## src/rtl/ncl_sync_tx_if.sv

```systemverilog
// Channel bundle between a synchronous word source and a dual-rail NCL pipeline.
// The master side is the transmitter; the slave side is whoever feeds it and closes the ko loop.
interface ncl_sync_tx_if #(
  parameter int WIDTH = 32
);
  logic                 in_valid;
  logic                 in_ready;
  logic [WIDTH-1:0]     in_data;
  logic                 ko;
  logic [2*WIDTH-1:0]   dr_out;
  logic                 busy;
  logic [15:0]          word_count;
  logic                 err_timeout;

  modport master (
    input  in_valid,
    input  in_data,
    input  ko,
    output in_ready,
    output dr_out,
    output busy,
    output word_count,
    output err_timeout
  );

  modport slave (
    output in_valid,
    output in_data,
    output ko,
    input  in_ready,
    input  dr_out,
    input  busy,
    input  word_count,
    input  err_timeout
  );
endinterface

```

## src/rtl/ncl_sync_tx.sv

```systemverilog
// Clocked producer for a dual-rail NCL channel: each accepted word goes out as a DATA
// wavefront followed by NULL, paced by a synchronized 4-phase ko handshake.
module ncl_sync_tx #(
  parameter int WIDTH       = 32,
  parameter int SYNC_STAGES = 2,
  parameter int TIMEOUT     = 1024
) (
  input  logic           clk,
  input  logic           init,
  ncl_sync_tx_if.master  bus
);

  localparam int             TW     = (TIMEOUT > 0) ? $clog2(TIMEOUT + 1) : 1;
  localparam logic [TW-1:0]  TMAX   = TW'(TIMEOUT);
  localparam bit             TMO_EN = (TIMEOUT > 0);

  typedef enum logic [1:0] {
    S_NULL = 2'd0,
    S_DATA = 2'd1,
    S_RTN  = 2'd2
  } state_t;

  state_t                state_q, state_d;
  logic [SYNC_STAGES-1:0] ko_sync_q;
  logic                  ko_s;
  logic [2*WIDTH-1:0]    dr_q, dr_d;
  logic [2*WIDTH-1:0]    enc_word;
  logic [15:0]           count_q, count_d;
  logic [TW-1:0]         timer_q, timer_d;
  logic [TW-1:0]         timer_inc;
  logic                  err_q, err_d;
  logic                  hold_q, hold_d;
  logic                  ready;
  logic                  accept;

  assign ko_s = ko_sync_q[SYNC_STAGES-1];

  for (genvar gi = 0; gi < WIDTH; gi++) begin : g_enc
    assign enc_word[2*gi+1] = bus.in_data[gi];
    assign enc_word[2*gi]   = ~bus.in_data[gi];
  end

  // hold_q keeps in_ready low for the first cycle back in S_NULL after a return.
  assign ready     = (state_q == S_NULL) & ko_s & ~hold_q & ~init;
  assign accept    = ready & bus.in_valid;
  assign timer_inc = timer_q + 1'b1;

  always_ff @(posedge clk) begin
    if (init) begin
      state_q   <= S_NULL;
      ko_sync_q <= '0;
      dr_q      <= '0;
      count_q   <= '0;
      timer_q   <= '0;
      err_q     <= 1'b0;
      hold_q    <= 1'b0;
    end else begin
      state_q   <= state_d;
      ko_sync_q <= {ko_sync_q[SYNC_STAGES-2:0], bus.ko};
      dr_q      <= dr_d;
      count_q   <= count_d;
      timer_q   <= timer_d;
      err_q     <= err_d;
      hold_q    <= hold_d;
    end
  end

  always_comb begin
    state_d = state_q;
    dr_d    = dr_q;
    count_d = count_q;
    timer_d = timer_q;
    err_d   = err_q;
    hold_d  = 1'b0;

    case (state_q)
      S_NULL: begin
        timer_d = '0;
        if (accept) begin
          dr_d    = enc_word;
          state_d = S_DATA;
        end
      end
      S_DATA: begin
        timer_d = (timer_q == TMAX) ? timer_q : timer_inc;
        if (!ko_s) begin
          dr_d    = '0;
          state_d = S_RTN;
          timer_d = '0;
        end
      end
      S_RTN: begin
        timer_d = (timer_q == TMAX) ? timer_q : timer_inc;
        if (ko_s) begin
          state_d = S_NULL;
          count_d = count_q + 16'd1;
          timer_d = '0;
          hold_d  = 1'b1;
        end
      end
      default: begin
        state_d = S_NULL;
        dr_d    = '0;
      end
    endcase

    // Stall flag is sticky; the handshake itself is never interrupted by it.
    if (TMO_EN && (state_q != S_NULL) && (timer_q != TMAX) && (timer_inc == TMAX)) begin
      err_d = 1'b1;
    end
  end

  assign bus.in_ready    = ready;
  assign bus.dr_out      = dr_q;
  assign bus.busy        = (state_q != S_NULL);
  assign bus.word_count  = count_q;
  assign bus.err_timeout = err_q;

endmodule

```

## src/flat_wrapper.sv

```systemverilog
// flat-port wrapper written by rule: the top's interface ports become plain ports
module ncl_sync_tx_flat 
#(
  parameter int WIDTH       = 32,
  parameter int SYNC_STAGES = 2,
  parameter int TIMEOUT     = 1024
)
  (clk, init, bus_in_valid, bus_in_data, bus_ko, bus_in_ready, bus_dr_out, bus_busy, bus_word_count, bus_err_timeout);
  ncl_sync_tx_if #(.WIDTH(WIDTH)) bus_i ();
  input  logic clk;
  input  logic init;
  input wire logic [$bits(bus_i.in_valid)-1:0] bus_in_valid;
  input wire logic [$bits(bus_i.in_data)-1:0] bus_in_data;
  input wire logic [$bits(bus_i.ko)-1:0] bus_ko;
  output wire logic [$bits(bus_i.in_ready)-1:0] bus_in_ready;
  output wire logic [$bits(bus_i.dr_out)-1:0] bus_dr_out;
  output wire logic [$bits(bus_i.busy)-1:0] bus_busy;
  output wire logic [$bits(bus_i.word_count)-1:0] bus_word_count;
  output wire logic [$bits(bus_i.err_timeout)-1:0] bus_err_timeout;
  assign bus_i.in_valid = bus_in_valid;
  assign bus_i.in_data = bus_in_data;
  assign bus_i.ko = bus_ko;
  assign bus_in_ready = bus_i.in_ready;
  assign bus_dr_out = bus_i.dr_out;
  assign bus_busy = bus_i.busy;
  assign bus_word_count = bus_i.word_count;
  assign bus_err_timeout = bus_i.err_timeout;
  ncl_sync_tx #(.WIDTH(WIDTH), .SYNC_STAGES(SYNC_STAGES), .TIMEOUT(TIMEOUT)) u_core (.clk(clk), .init(init), .bus(bus_i));
endmodule
```

## config.mk

```make
export PLATFORM = asap7
export DESIGN_NAME = ncl_sync_tx_flat
export DESIGN_NICKNAME = d
export VERILOG_FILES = /design/src/rtl/ncl_sync_tx_if.sv /design/src/rtl/ncl_sync_tx.sv /design/src/flat_wrapper.sv
export SDC_FILE = /design/constraint.sdc
export NUM_CORES = 1
export LEC_CHECK = 0
export BUFFER_PORTS_ARGS = -buffer_cell BUFx2_ASAP7_75t_R
export CAP_MARGIN = 20
export CORE_MARGIN = 1.2
export CORE_UTILIZATION = 29
export CORNER = TC
export CTS_CLUSTER_DIAMETER = 30
export DETAILED_ROUTE_END_ITERATION = 8
export HOLD_SLACK_MARGIN = 12.0
export RECOVER_POWER = 100
export SYNTH_ARGS = -nofsm -noshare
export SYNTH_HDL_FRONTEND = slang
export SYNTH_SLANG_ARGS = --single-unit
```

## constraint.sdc

```tcl
# times in ps, capacitances in fF
create_clock -name clk -period 280 [get_ports clk]
set_input_delay 14 -clock clk [delete_from_list [all_inputs] [get_ports clk]]
set_output_delay 14 -clock clk [all_outputs]
set_load 2 [all_outputs]
```

# Word level (Yosys, flattened, before mapping)
# Index checks and enable logic that the tools add are counted.
[op_classes] eq_ne=8 multipliers=0 mux=12 shifts=0 add_sub_neg=2 reduce_logical=9 n_div=0 bitwise_logic=39 order_cmp=0
[ops] cell="case mux 64 bit (3 select lines)" n=1
[ops] cell="two-way mux 64 bit" n=2
[ops] cell="inverter 1 bit" n=35
[ops] cell="two-way mux 11 bit" n=3
[ops] cell="case mux 11 bit (3 select lines)" n=1
[ops] cell="== test 11 bit, second input constant" n=2
[ops] cell="adder 16 x 1 -> 16 bit, second input constant" n=1
[ops] cell="adder 11 x 1 -> 11 bit, second input constant" n=1
[ops] cell="!= test 11 bit, second input constant" n=1
[ops] cell="two-way mux 2 bit" n=3
[ops] cell="case mux 2 bit (3 select lines)" n=1
[ops] cell="AND reduction 3 bit" n=2
[ops] cell="bitwise AND 1 bit" n=4
[ops] cell="!= test 2 x 1 -> 1 bit, second input constant" n=2
[ops] cell="nonzero test 3 bit" n=1
[ops] cell="== test 2 x 1 -> 1 bit, second input constant" n=1
[ops] cell="== test 2 bit, second input constant" n=1
[ops] cell="logical AND 1 bit" n=2
[ops] cell="logical NOT 2 bit" n=1
[ops] cell="!= test 2 bit, second input constant" n=1
[ops] cell="AND reduction 2 bit" n=1
[ops] cell="nonzero test 2 bit" n=1
[ops] cell="OR reduction 2 bit" n=1
[ops] cell="two-way mux 1 bit" n=1
[word_totals] n_memories=0 in_bits=36 latch_bits=0 word_cells=77 mem_bits_rw=0 romBits=0 out_inout_bits=83 regBits=97

# Logic depth before layout (Yosys ltp)
# Gate-level depths: netlist of the first run.
[depth] word_depth=7 depth_mapped=7 ltp_nobuf=5

# Worst setup path before layout of the first run
# No wires, ideal clock.
[synth_path] path_type="flip-flop to flip-flop" from="register u_core.timer_q[3]" to="register u_core.err_q, in the netlist u_core.bus.err_timeout" synth_period_minus_slack_ps=288.4 path_stages_with_launch=6 arrival_time_ps=266.8 required_time_ps=258.4 setup_ps=21.6 n_path_buf=0 setup_slack_ps=-8.4 cell_sequence="DFFHQNx1 -> OR4x1 -> OR5x1 -> OR3x1 -> OR4x1 -> AOI21x1"
[synth_via] elab_chain_cells=3 elab_cells_between_ends=5 cone_classes="add/sub: 1; eq/ne: 2; reduce/logical: 2"
[synth_rtl] item="from (decl)" line="ncl_sync_tx.sv:29" text="logic [TW-1:0] timer_q, timer_d;"
[synth_rtl] item="from (signal assigned)" line="ncl_sync_tx.sv:62" text="timer_q <= timer_d;"
[synth_rtl] item="adder 11 x 1 -> 11 bit / != test 11 bit (equally long branches)" line="ncl_sync_tx.sv:46, ncl_sync_tx.sv:108"
[synth_rtl] item="== test 11 bit / logical AND 1 bit (equally long branches)" line="ncl_sync_tx.sv:108" text="if (TMO_EN && (state_q != S_NULL) && (timer_q != TMAX) && (timer_inc == TMAX)) begin"
[synth_rtl] item="logical AND 1 bit (*)" line="ncl_sync_tx.sv:108"
[synth_rtl] item="to (signal assigned)" line="ncl_sync_tx.sv:63" text="err_q <= err_d;"
[synth_rtl] item="to (decl)" line="ncl_sync_tx.sv:31" text="logic err_q, err_d;"
# Mark *: on every way between the ends. The rest lies on a longest branch, timed or not.
# A chain may end at the register's enable or synchronous reset.

# Worst setup path in the final report of the first run
[layout_path] from="register u_core.state_q[0]" to="register u_core.dr_q[59], in the netlist u_core.bus.dr_out[59]"
[layout_via] elab_chain_cells=7 elab_cells_between_ends=12 cone_classes="eq/ne: 4; mux: 1; bitwise: 5; reduce/logical: 2"
[layout_rtl] item="from (decl)" line="ncl_sync_tx.sv:23" text="state_t state_q, state_d;"
[layout_rtl] item="from (signal assigned)" line="ncl_sync_tx.sv:58" text="state_q <= state_d;"
[layout_rtl] item="logical NOT 2 bit" line="ncl_sync_tx.sv:44, ncl_sync_tx.sv:76"
[layout_rtl] item="bitwise AND 1 bit (3 in series)" line="ncl_sync_tx.sv:44" text="assign ready = (state_q == S_NULL) & ko_s & ~hold_q & ~init;"
[layout_rtl] item="bitwise AND 1 bit" line="ncl_sync_tx.sv:45" text="assign accept = ready & bus.in_valid;"
[layout_rtl] item="!= test 2 x 1 -> 1 bit (no source line)"
[layout_rtl] item="AND reduction 3 bit (no source line)"
[layout_rtl] item="to (signal assigned)" line="ncl_sync_tx.sv:60" text="dr_q <= dr_d;"
[layout_rtl] item="to (decl)" line="ncl_sync_tx.sv:26" text="logic [2*WIDTH-1:0] dr_q, dr_d;"
# Parallel ways exist; a longest one is shown, timed or not.

==> summary by stage, run 1 <==
Status
The run finished with clean final reports.

Synthesis
In the post-synthesis netlist, the biggest area contributors are DFFHQNx1_ASAP7_75t_R 47%, AND2x2_ASAP7_75t_R 11%, OAI22x1_ASAP7_75t_R 7.7%, AO32x1_ASAP7_75t_R 6.7%, INVx1_ASAP7_75t_R 6.4%. After synthesis, the largest area contributor takes up 46.6% of total cell area. The post-synthesis net count is 495. The gate count after technology mapping is 459. The portion of the post-synthesis area used by sequential elements is 46.6%. The biggest area consumer among synthesized cells is DFFHQNx1_ASAP7_75t_R. The flop and latch count out of synthesis is 97. The netlist area before placement is between 60 and 70 um2. For this run, the number of Yosys warnings is 1. The mean cell area of the mapped netlist is between 0.1 and 0.15 um2. The unique cell type count in the Yosys netlist is 29.

Worst setup path
The capture point of the worst reg-to-reg path is u_core.bus.dr_out[59]. The critical path capture point type is a flop. The critical path is of the reg2reg type. The worst setup path is launched from a flop. The arrival time at the worst endpoint is 341 ps. The startpoint identified for the worst register-to-register timing path is u_core.state_q[0]. For the worst flop-to-flop path, the logic depth is 7. In this run the worst path has a maximum fanout of 22. The required time at the endpoint of the critical path is 343 ps. The flop-to-flop setup slack is 2 ps.

Clock network
The buffer depth of the longest clock path is 2. The H-tree generated during clock tree synthesis spans 3 levels. The count of clock tree sinks is 97. TritonCTS built the clock tree. CTS placed an instance of BUFx4_ASAP7_75t_R at the clock tree root.

For the worst-skew pair, the clock arrives at the later sink with an insertion delay of 66 ps. Clock-pin slew was measured on the worst setup and hold paths at approximately 29 ps. The number of buffers created by CTS is 9.

STA
The fraction of the cycle the final worst path needs is 99.2%. The slew at the pin with the worst max-slew slack is 315 ps. The clock arrives with 3.71 ps of skew. The achievable clock frequency is 3600 MHz. The number of setup violations in the final report is 0.

The final count of hold timing violations was 0. The final-report max-slew violation count is 0. Setup repair after global routing could not meet its margin everywhere.

Headroom to the max-slew limit came out at 1.57%. The clock period could shrink to ~280 ps.

Detailed routing
The remaining antenna violation count after routing is 0. Detailed routing placed a total of approximately 700 um of wire on M3. The highest routing layer actually used is M5. The number of DRC markers in iteration 0 is 83. The final routed wirelength across all metal layers is 1460 um. Across all layers, the routed design uses 4,899 vias. The first detailed-routing pass took 2 iterations. For this block, wires on M2 add up to 591 um. The routed design uses 130 um of M4 wire. The total DRC errors in the routed layout is 0. After detailed routing, the number of vias per cell comes to 6.05. The detail-routed net length per standard cell is about 1.8 um.

Placed design
The HPWL reported at the end of detailed placement is ~1000 um. The total of buffers placed on input and output ports is 118. The final RePlAce weighted congestion is 0.538.

Final layout
In the layout the commonest cells are 236 x BUFx2_ASAP7_75t_R, 97 x DFFHQNx1_ASAP7_75t_R, 89 x INVx1_ASAP7_75t_R, 76 x AND2x2_ASAP7_75t_R, 35 x AO32x1_ASAP7_75t_R. Once layout is complete, the utilization of the core stands at 40.5%. The post-layout net count is 735. Of the cells placed in the final design, the portion with a size suffix greater than 1 is a little over half. The most frequent standard cell in the layout excluding fill and tap cells is BUFx2_ASAP7_75t_R. 0 antenna diodes ended up in the layout.

The area growth from synthesis to layout is 37.7%.

GRT
Global routing finished with a remaining overflow of 0. The number of global-route vias before repair is 4,945. The maximum number of pins on one net before global-route repair is 90. The first global-routing pass estimated 2390 um of wire. For this run, the total global-route usage over all layers was measured as 6.46%.

Die
The floorplan step defined a core boundary enclosing 206 um2. approximately 120 I/O pins were placed. The overall die height is 16.9 um. The initial utilization of the core area, before any placement, comes to 29.4%.

The x dimension of the die is 16.9 um. The die covers 284 um2. The standard-cell row count is 53.

Hold path
The beginning of the worst hold path is init. The path category of the worst min-delay check is in2reg. The hold-critical path depth is 5.

For hold timing, the worst endpoint is u_core.ko_sync_q[1].

Power
The maximum vdd drop is 4.15 mV. Power spread over the standard cell area amounts to 9600 nW/um2. For this design the static power due to leakage is 87.1 nW. Overall power consumption after layout is estimated at 0.802 mW.

Flow run
Max-cap violations in this run came to 0.
==> report_power, final <==
group,internal [mW],total (mW),switching (mW),leakage (nW)
logic,0.0386,0.0727,0.0340,62.3
registers,0.413,0.415,0.00209,21.3
clock network,0.170,0.315,0.144,3.53
total,0.621,0.802,0.181,87.1
==> registers in the layout (all words and copies together), names as in the netlist <==
register / count
u_core.hold_q: 1
u_core.ko_sync_q: 2
u_core.state_q: 2
u_core.bus.dr_out: 64
u_core.bus.err_timeout: 1
u_core.timer_q: 11
u_core.bus.word_count: 16
==> repair_timing <==
action	in CTS	in global routing
setup endpoints to repair	1	28
setup buffers	2	0
gates resized for setup	3	0
hold buffers	103	0
endpoints found under the hold margin	74	0
gates cloned	1	0
pin swaps	0	1
==> per-stage QoR <==
step	std cells	area [um2]	TNS, ps	setup WS, ps	hold slack [ps]
floorplan	459	60.7	-0.227	-0.227	20.0
global placement	688	73.6	0	11.0	37.2
detailed placement	688	73.6	0	9.62	38.1
CTS	810	84.0	0	2.07	13.2
global route	810	83.5	-60.8	-6.21	12.0
finish	810	83.5	0	2.30	15.9
==> worst max-delay path: stages (launching register included) <==
cell,delay [ps]
DFFHQNx1_ASAP7_75t_R,59
BUFx2_ASAP7_75t_R,26
NAND2x1_ASAP7_75t_R,12
OR5x1_ASAP7_75t_R,55
OA21x2_ASAP7_75t_R,29
BUFx4f_ASAP7_75t_R,28
AO32x1_ASAP7_75t_R,39
AND2x2_ASAP7_75t_R,20
==> per-layer routing <==
metal / up-vias / track usage [%]
M5: 0 / 1.48
M6: 0 / 0
M2: 2594 / 14.1
M7: - / 0
M1: 2004 / -
M3: 245 / 12.8
M4: 56 / 2.95
==> synth_stat cells <==
cell type / number
DFFHQNx1_ASAP7_75t_R: 97
INVx1_ASAP7_75t_R: 89
AND2x2_ASAP7_75t_R: 76
AO32x1_ASAP7_75t_R: 35
OAI22x1_ASAP7_75t_R: 32
BUFx2_ASAP7_75t_R: 27
OR3x1_ASAP7_75t_R: 14
AND3x1_ASAP7_75t_R: 12
OAI21x1_ASAP7_75t_R: 11
XNOR2x2_ASAP7_75t_R: 8
NOR2x1_ASAP7_75t_R: 7
OR2x2_ASAP7_75t_R: 7
NAND2x1_ASAP7_75t_R: 6
OR4x1_ASAP7_75t_R: 6
AO21x1_ASAP7_75t_R: 4
OR5x1_ASAP7_75t_R: 4
AOI21x1_ASAP7_75t_R: 3
BUFx3_ASAP7_75t_R: 3
OA211x2_ASAP7_75t_R: 3
XOR2x2_ASAP7_75t_R: 3
AND5x1_ASAP7_75t_R: 2
NOR3x1_ASAP7_75t_R: 2
OA21x2_ASAP7_75t_R: 2
AND4x1_ASAP7_75t_R: 1
AO22x1_ASAP7_75t_R: 1
AOI221x1_ASAP7_75t_R: 1
AOI22x1_ASAP7_75t_R: 1
OA22x2_ASAP7_75t_R: 1
XNOR2x1_ASAP7_75t_R: 1
==> how the worst max path moves through the flow <==
| stage | from | end | slack, ps | depth (start not counted) |
|---|---|---|---|---|
| 2_1_floorplan | u_core.timer_q[3] | u_core.bus.err_timeout | -0.2 | 5 |
| 3_3_place_gp | u_core.bus.word_count[4] | u_core.bus.word_count[8] | 11 | 6 |
| 3_5_place_dp | u_core.bus.word_count[4] | u_core.bus.word_count[8] | 10 | 6 |
| 4_1_cts | u_core.ko_sync_q[1] | bus_in_ready | 2 | 5 |
| 5_1_grt | u_core.ko_sync_q[1] | bus_in_ready | -6 | 5 |
| 6_report | u_core.state_q[0] | u_core.bus.dr_out[59] | 2 | 7 |
==> cell type report <==
type | count | area, um2
clock inverters | 4 | 0.292
well taps | 106 | 3.09
inverters | 89 | 3.89
repair buffers | 259 | 19.5
clock buffers | 12 | 2.23
fillers | 969 | 123
flip-flops and latches | 97 | 28.3
multi-input cells | 243 | 26.3
==> kinds of logic (layout without fill, tap and decap cells) <==
kind of cell	count (synthesis)	after routing	synth area share, %
AND/OR/NAND/NOR	137	137	20.5
buffers and inverters	119	364	10.1
flip-flops	97	97	46.6
AO/OA/AOI/OAI	94	94	19.6
XOR/XNOR	12	12	3.20
Power figures use the tool's default switching activity.
==> inputs of run 2 (changes only) <==
--- a/config.mk
+++ b/config.mk
@@ -10,6 +10,7 @@
 export CORE_MARGIN = 1.2
 export CORE_UTILIZATION = 29
 export CORNER = TC
+export CTS_BUF_LIST = BUFx4_ASAP7_75t_R BUFx8_ASAP7_75t_R
 export CTS_CLUSTER_DIAMETER = 30
 export DETAILED_ROUTE_END_ITERATION = 8
 export HOLD_SLACK_MARGIN = 12.0
==> constraint.sdc (replaced) <==
# times in ps, capacitances in fF
create_clock -name clk -period 230 [get_ports clk]
set_input_delay 11.5 -clock clk [delete_from_list [all_inputs] [get_ports clk]]
set_output_delay 11.5 -clock clk [all_outputs]
set_load 2 [all_outputs]
==> summary by stage, run 2 (synthesized netlist as in run 1, its figures left out) <==
Status
The flow ran to the end, but the final reports show violations. The checks that failed: negative setup slack.

STA
Derived from the worst setup path, the maximum achievable clock frequency is 3820 MHz. The number of setup violations in the final report is ~90. Setup repair after global routing could not meet its margin everywhere.

Setup total negative slack on the finished layout was measured at -1805 ps. The fraction of the cycle the final worst path needs is 114%. The shortest period the worst path allows is 262 ps. The worst clock skew is 3.92 ps.

The final-report max-slew violation count was 0. At the pin with the least slew margin, the transition time is 196 ps. The final count of hold timing violations is 0.

The worst-case setup margin in the final layout is -31.5 ps. The worst-case headroom to the max-slew limit is 38.8%.

Die
The die is 16.9 um wide. The initial core utilization is 29.4%. The die area is 284 um2. The top-level port count is 119. The overall die height is 16.9 um. In this run the core area contains 53 standard-cell rows. The region available for standard cell placement spans 206 um2.

Clock network
The count of clock tree sinks is 97. The clock tree from TritonCTS is built. The buffer depth of the longest clock path is 2. The clock root buffer is BUFx4_ASAP7_75t_R. The clock transition at the register clock pins on the worst setup and hold paths after CTS is 29 ps.

The H-tree was split into 3 levels. At the later pin of the worst-skew pair, clock insertion delay measures around 65 ps. The number of buffers created by CTS is 9.

Final layout
The fraction of layout instances using a drive strength above 1 is 56.4%. The register with the most flip-flops in the layout has 64 of them. Leaving out fill and tap cells, the most frequent cell in the layout is BUFx2_ASAP7_75t_R. The final cell utilization of the core is 42.5%. The library cells used most frequently in the layout, excluding fill and tap cells, are 232 x BUFx2_ASAP7_75t_R, 97 x DFFHQNx1_ASAP7_75t_R, 86 x INVx1_ASAP7_75t_R, 76 x AND2x2_ASAP7_75t_R, 45 x BUFx3_ASAP7_75t_R. The layout has 1,018 filler cells. 0 antenna diodes ended up in the layout. From synthesis to final layout, the design area changed by 44.6%.

The final layout contains 775 nets.

Placed design
Before CTS, the worst setup slack after placement is -41.2 ps. The HPWL reported at the end of detailed placement is 1000 um. The final RePlAce weighted congestion is ~0.54. The total of buffers placed on input and output ports is 118.

Worst setup path
The worst setup path is of the reg2reg kind. The arrival time at the worst endpoint is 324 ps. STA classifies the critical path endpoint as a flop.

The sort of element at the start of the critical path is a flop. Of all nets on the critical path, the largest fanout is 8. The required time at the endpoint of the critical path is 292 ps.

Detailed routing
Dividing the detail-routed wire length by the instance count gives 1.80 um. The M4 routed wirelength is between 100 and 150 um. The number of DRC markers in iteration 0 is 98. The M2 layer wirelength in the final routing is 606 um. Summed over all nets, wire length on M3 after detailed routing comes to ~760 um. In the routed design, unresolved DRC markers number 0. The detail route stage leaves a number of antenna-violating nets equal to 0. The final routed wirelength across all metal layers is 1530 um. The detailed-route via count is between 5,000 and 6,000.

Using the TritonRoute via totals, the vias-per-cell ratio works out to 6.12. Before antenna repair, the detailed router went through 3 iterations.

GRT
Entering global routing, the biggest net connects 90 pins. The sum of overflow across all layers after global routing is 0. For this run, the total global-route usage over all layers was measured as ~6.7%. The global-route wire length before repair is 2450 um. The number of global-route vias before repair came to 5,086.

Hold path
The worst hold path belongs to the class in2reg.

Power
The analysis attributes to cell leakage a power of 98.5 nW. The sequential cell fraction of total power is approximately three fifths. The design draws 0.853 mW.

The maximum vdd drop is between 3 and 4 mV. The clock network accounts for around 29% of the total power. Combinational cells account for a little under an eighth of the total power. The share of total power consumed by net switching is between 20% and 30%. The power per cell area is 9720 nW/um2. The internal power of the cells totals 0.646 mW.

Summed over all nets, the switching power comes to 0.207 mW.

Flow run
The tool flagged a number of max-cap violations equal to 0.
-- run 2: metal layers --
metal	global-route usage, %	up-vias	part of all wire, %
M1	-	2081	-
M2	14.5	2763	40
M3	13.8	271	49
M4	2.02	67	7.8
M5	2.06	0	3.1
M6	0	0	0
M7	0	-	0
-- run 2: path summary, 6_finish.rpt --
check / start / end / slack [ps] / cells past startpoint
min reg2reg: u_core.ko_sync_q[0] / u_core.ko_sync_q[1] / 50 / 1
max reg2reg: u_core.state_q[0] / u_core.bus.dr_out[61] / -32 / 6
min: bus_in_data[17] / u_core.bus.dr_out[34] / 16 / 6
max: u_core.state_q[0] / u_core.bus.dr_out[61] / -32 / 6
-- run 2: cell type report --
type | count | area (um2) | area share, %
clock inverter | 3 | 0.233 | 0.266
multi-input combinational | 243 | 26.5 | 30.2
clock buffer | 10 | 1.09 | 1.25
sequential | 97 | 28.3 | 32.2
inverter | 89 | 3.95 | 4.50
tap | 106 | 3.09 | 3.52
timing repair buffer | 299 | 24.6 | 28.0
-- run 2: worst max-delay path: stages, from the launching register on --
cell                  delay (ps)
DFFHQNx1_ASAP7_75t_R          67
NAND2x1_ASAP7_75t_R           16
OR5x1_ASAP7_75t_R             57
OA21x2_ASAP7_75t_R            38
BUFx6f_ASAP7_75t_R            28
AO32x1_ASAP7_75t_R            30
AND2x2_ASAP7_75t_R            20
-- run 2: power groups by stage --
stage	Combinational (mW)	Sequential (mW)	Clock (mW)
floorplan	0.0362	0.527	0
global placement	0.0606	0.527	0
detailed placement	0.0609	0.527	0
CTS	0.0957	0.505	0.257
global route	0.102	0.505	0.271
finish	0.0972	0.505	0.251
-- run 2: metrics by stage --
stage / std cells / hold WS (ps) / cell area, um2
after floorplan: 459 / 17.5 / 61.5
after global placement: 707 / 35.8 / 75.4
after detailed placement: 707 / 35.1 / 75.4
after CTS: 842 / 12.0 / 87.2
after global routing: 847 / 12.8 / 87.7
final: 847 / 16.0 / 87.7
-- run 2: repair_timing --
action,CTS,global route
hold buffers,101,2
pin swaps,41,15
setup buffers,14,4
endpoints found under the hold margin,75,2
resized for setup,35,8
setup endpoints to repair,90,93
cloned,8,1
==> inputs of run 3 (changes only) <==
--- a/config.mk
+++ b/config.mk
@@ -7,6 +7,8 @@
 export LEC_CHECK = 0
 export BUFFER_PORTS_ARGS = -buffer_cell BUFx2_ASAP7_75t_R
 export CAP_MARGIN = 20
+export CELL_PAD_IN_SITES_DETAIL_PLACEMENT = 0
+export CELL_PAD_IN_SITES_GLOBAL_PLACEMENT = 1
 export CORE_MARGIN = 1.2
 export CORE_UTILIZATION = 29
 export CORNER = TC
@@ -14,6 +16,7 @@
 export CTS_CLUSTER_DIAMETER = 30
 export DETAILED_ROUTE_END_ITERATION = 8
 export HOLD_SLACK_MARGIN = 12.0
+export PLACE_DENSITY_LB_ADDON = 0.1
 export RECOVER_POWER = 100
 export SYNTH_ARGS = -nofsm -noshare
 export SYNTH_HDL_FRONTEND = slang
==> constraint.sdc (replaced) <==
# times in ps, capacitances in fF
create_clock -name clk -period 300 [get_ports clk]
set_input_delay 15 -clock clk [delete_from_list [all_inputs] [get_ports clk]]
set_output_delay 15 -clock clk [all_outputs]
set_load 2 [all_outputs]
==> summary by stage, run 3 (synthesized netlist as in run 1, its figures left out) <==
STA
The number of setup violations in the final report is 0. The achievable clock frequency is 3360 MHz. After layout, the minimum clock period comes to 298 ps. At the pin with the least slew margin, the transition time is 118 ps. The final-layout setup total negative slack is 0 ps.

The worst-case headroom to the max-slew limit is between 60% and 70%. Setup repair after global routing could not meet its margin everywhere. The final-report max-slew violation count was 0. The worst clock skew is 5.17 ps. The final count of hold timing violations came to 0. Dividing the final minimum period by the clock period gives 99.3%.

Power
The leakage component of the power is 85.3 nW. Summing internal, switching and leakage power gives ~0.66 mW. The power per cell area is 8100 nW/um2.

VDD sags by at most 2.45 mV.

Detailed routing
Before antenna repair, the detailed router went through 4 iterations. In this run, the number of DRC markers left after iteration 0 of detailed routing was 59. The M4 routed wirelength is 101 um. The detailed-routed wire length on M3 is 685 um. The total DRC errors in the routed layout is 0.

The M2 layer wirelength in the final routing is about 650 um. In this run the remaining antenna-violating nets after routing total 0. The final routed wirelength across all metal layers is 1490 um.

Using the TritonRoute via totals, the vias-per-cell ratio works out to 5.98. For this block, the via count after detailed routing is 4,767. Dividing the detail-routed wire length by the instance count gives 1.87 um.

Final layout
The most frequent standard cell in the layout excluding fill and tap cells is BUFx2_ASAP7_75t_R. In the layout the commonest cells are 225 x BUFx2_ASAP7_75t_R, 97 x DFFHQNx1_ASAP7_75t_R, 88 x INVx1_ASAP7_75t_R, 76 x AND2x2_ASAP7_75t_R, 35 x AO32x1_ASAP7_75t_R. At the end of the flow the core is filled with cells to 39.7%. In the final design database the tool counted between 700 and 800 nets. The register with the most flip-flops in the layout has 64 of them.

Cells with a size suffix above 1 make up 52.5% of the layout. The synthesis-to-finish area growth is 35.0%. The final cell count without fillers is between 700 and 800. The count of inserted antenna diode cells is 0.

The finished cells cover 81.9 um2.

Clock network
The depth of the CTS H-tree is 3. Clock-pin slew was measured on the worst setup and hold paths at between 30 and 40 ps. CTS placed an instance of BUFx4_ASAP7_75t_R at the clock tree root. The clock insertion delay at the later pin of the skew report is 67 ps. Counting the buffers created by CTS gives 9.

TritonCTS built the clock tree. The count of clock tree sinks is 97. The buffer depth of the longest clock path is 2.

Placed design
Port buffering added around 120 buffers. The cell area reported after detailed placement is approximately 70 um2. The wire-length estimate of the detail-placed layout is between 900 and 1000 um. The instance count after placement with tap cells included is between 600 and 700. The final RePlAce weighted congestion is 0.534.

Worst setup path
Walking the worst path, the cells encountered are BUFx3 > OR4x1 > OR4x1 > OR5x1 > XNOR2x2 > AND2x2. The largest incremental delay on the critical path is between 60 and 70 ps. STA classifies the critical path startpoint as a flop. Among cell families on the critical path, the largest total delay comes from simple AND/OR/NAND/NOR gates. The count of buffer and inverter cells on the critical path is 1. The number of gates on the worst path with buffers counted is 6. STA puts the critical path data required time at approximately 360 ps. The most frequent cell on the critical path is OR4x1_ASAP7_75t_R. At the worst endpoint, the arrival time is roughly 350 ps. On the critical path, the stage with the largest delay is an instance of OR5x1_ASAP7_75t_R.

The worst setup path is captured at a flop. The depth of the worst register-to-register path is 6. The critical path is of the reg2reg type. The highest net fanout along the worst path is 4.

Die
From bottom edge to top edge, the die measures 16.9 um. The initial core utilization is 29.4%. For this design the top-level I/O count stands at about 120. The floorplan step defined a core boundary enclosing 206 um2. The x dimension of the die is 16.9 um. The die area is about 280 um2. The standard-cell row count is 53.

Hold path
The hold-critical path depth is 6. The path category of the worst min-delay check is in2reg.

GRT
The first global-routing pass estimated 2320 um of wire. The sum of overflow across all layers after global routing is 0. Global routing consumed, over all layers together, 6.36% of the routing resources. The number of global-route vias before repair is 4,712. Entering global routing, the biggest net connects 90 pins.

Status
The flow ran to the end, and the final reports show no timing, DRC or antenna violations.

Flow run
Max-cap violations in this run came to 0.
## run 3: where the power goes
group | internal [mW] | switching (mW) | leakage [nW]
Combinational | 0.0329 | 0.0310 | 62.2
Clock | 0.0677 | 0.145 | 1.86
Sequential | 0.385 | 0.00204 | 21.3
Total | 0.485 | 0.178 | 85.3
## run 3: per-layer routing
metal / part of all wire [%] / global-route usage [%]
M7: 0 / 0
M6: 0 / 0
M5: 3.6 / 2.28
M4: 6.8 / 1.84
M3: 46 / 12.3
M2: 44 / 14.6
## run 3: layout make-up
type / instances / area (um2)
clock buffers: 9 / 0.919
clock inverters: 7 / 0.875
fillers: 1111 / 124
inverters: 89 / 3.91
multi-input cells: 243 / 26.3
flip-flops and latches: 97 / 28.3
well taps: 106 / 3.09
repair buffers: 246 / 18.5
## run 3: path summary, 6_finish.rpt
check	start	to	slack (ps)
setup reg to reg	u_core.ko_sync_q[1]	u_core.bus.word_count[11]	2
setup / recovery	u_core.ko_sync_q[1]	u_core.bus.word_count[11]	2
hold / removal	bus_in_data[30]	u_core.bus.dr_out[60]	18
hold reg to reg	u_core.bus.err_timeout	u_core.bus.err_timeout	55
## run 3: worst reg2reg max path, stage delays in order, from the launching register on
cell,delay (ps)
DFFHQNx1_ASAP7_75t_R,61
BUFx3_ASAP7_75t_R,24
OR4x1_ASAP7_75t_R,32
OR4x1_ASAP7_75t_R,52
OR5x1_ASAP7_75t_R,65
XNOR2x2_ASAP7_75t_R,35
AND2x2_ASAP7_75t_R,19
## run 3: stage by stage
| stage | setup WS [ps] | hold slack [ps] |
|---|---|---|
| finish | 2.15 | 18.4 |
| global route | -4.05 | 14.7 |
| CTS | 0.169 | 15.9 |
| floorplan | 11.6 | 21.0 |
| global placement | 11.8 | 37.8 |
| detailed placement | 12.3 | 37.8 |
## run 3: repair_timing
item | CTS | global route
pin swaps | 0 | 1
setup buffers | 2 | 3
gates resized for setup | 1 | 1
cloned | 0 | 1
setup endpoints to repair | 1 | 4
hold endpoints to repair | 73 | 0
hold buffers | 104 | 0
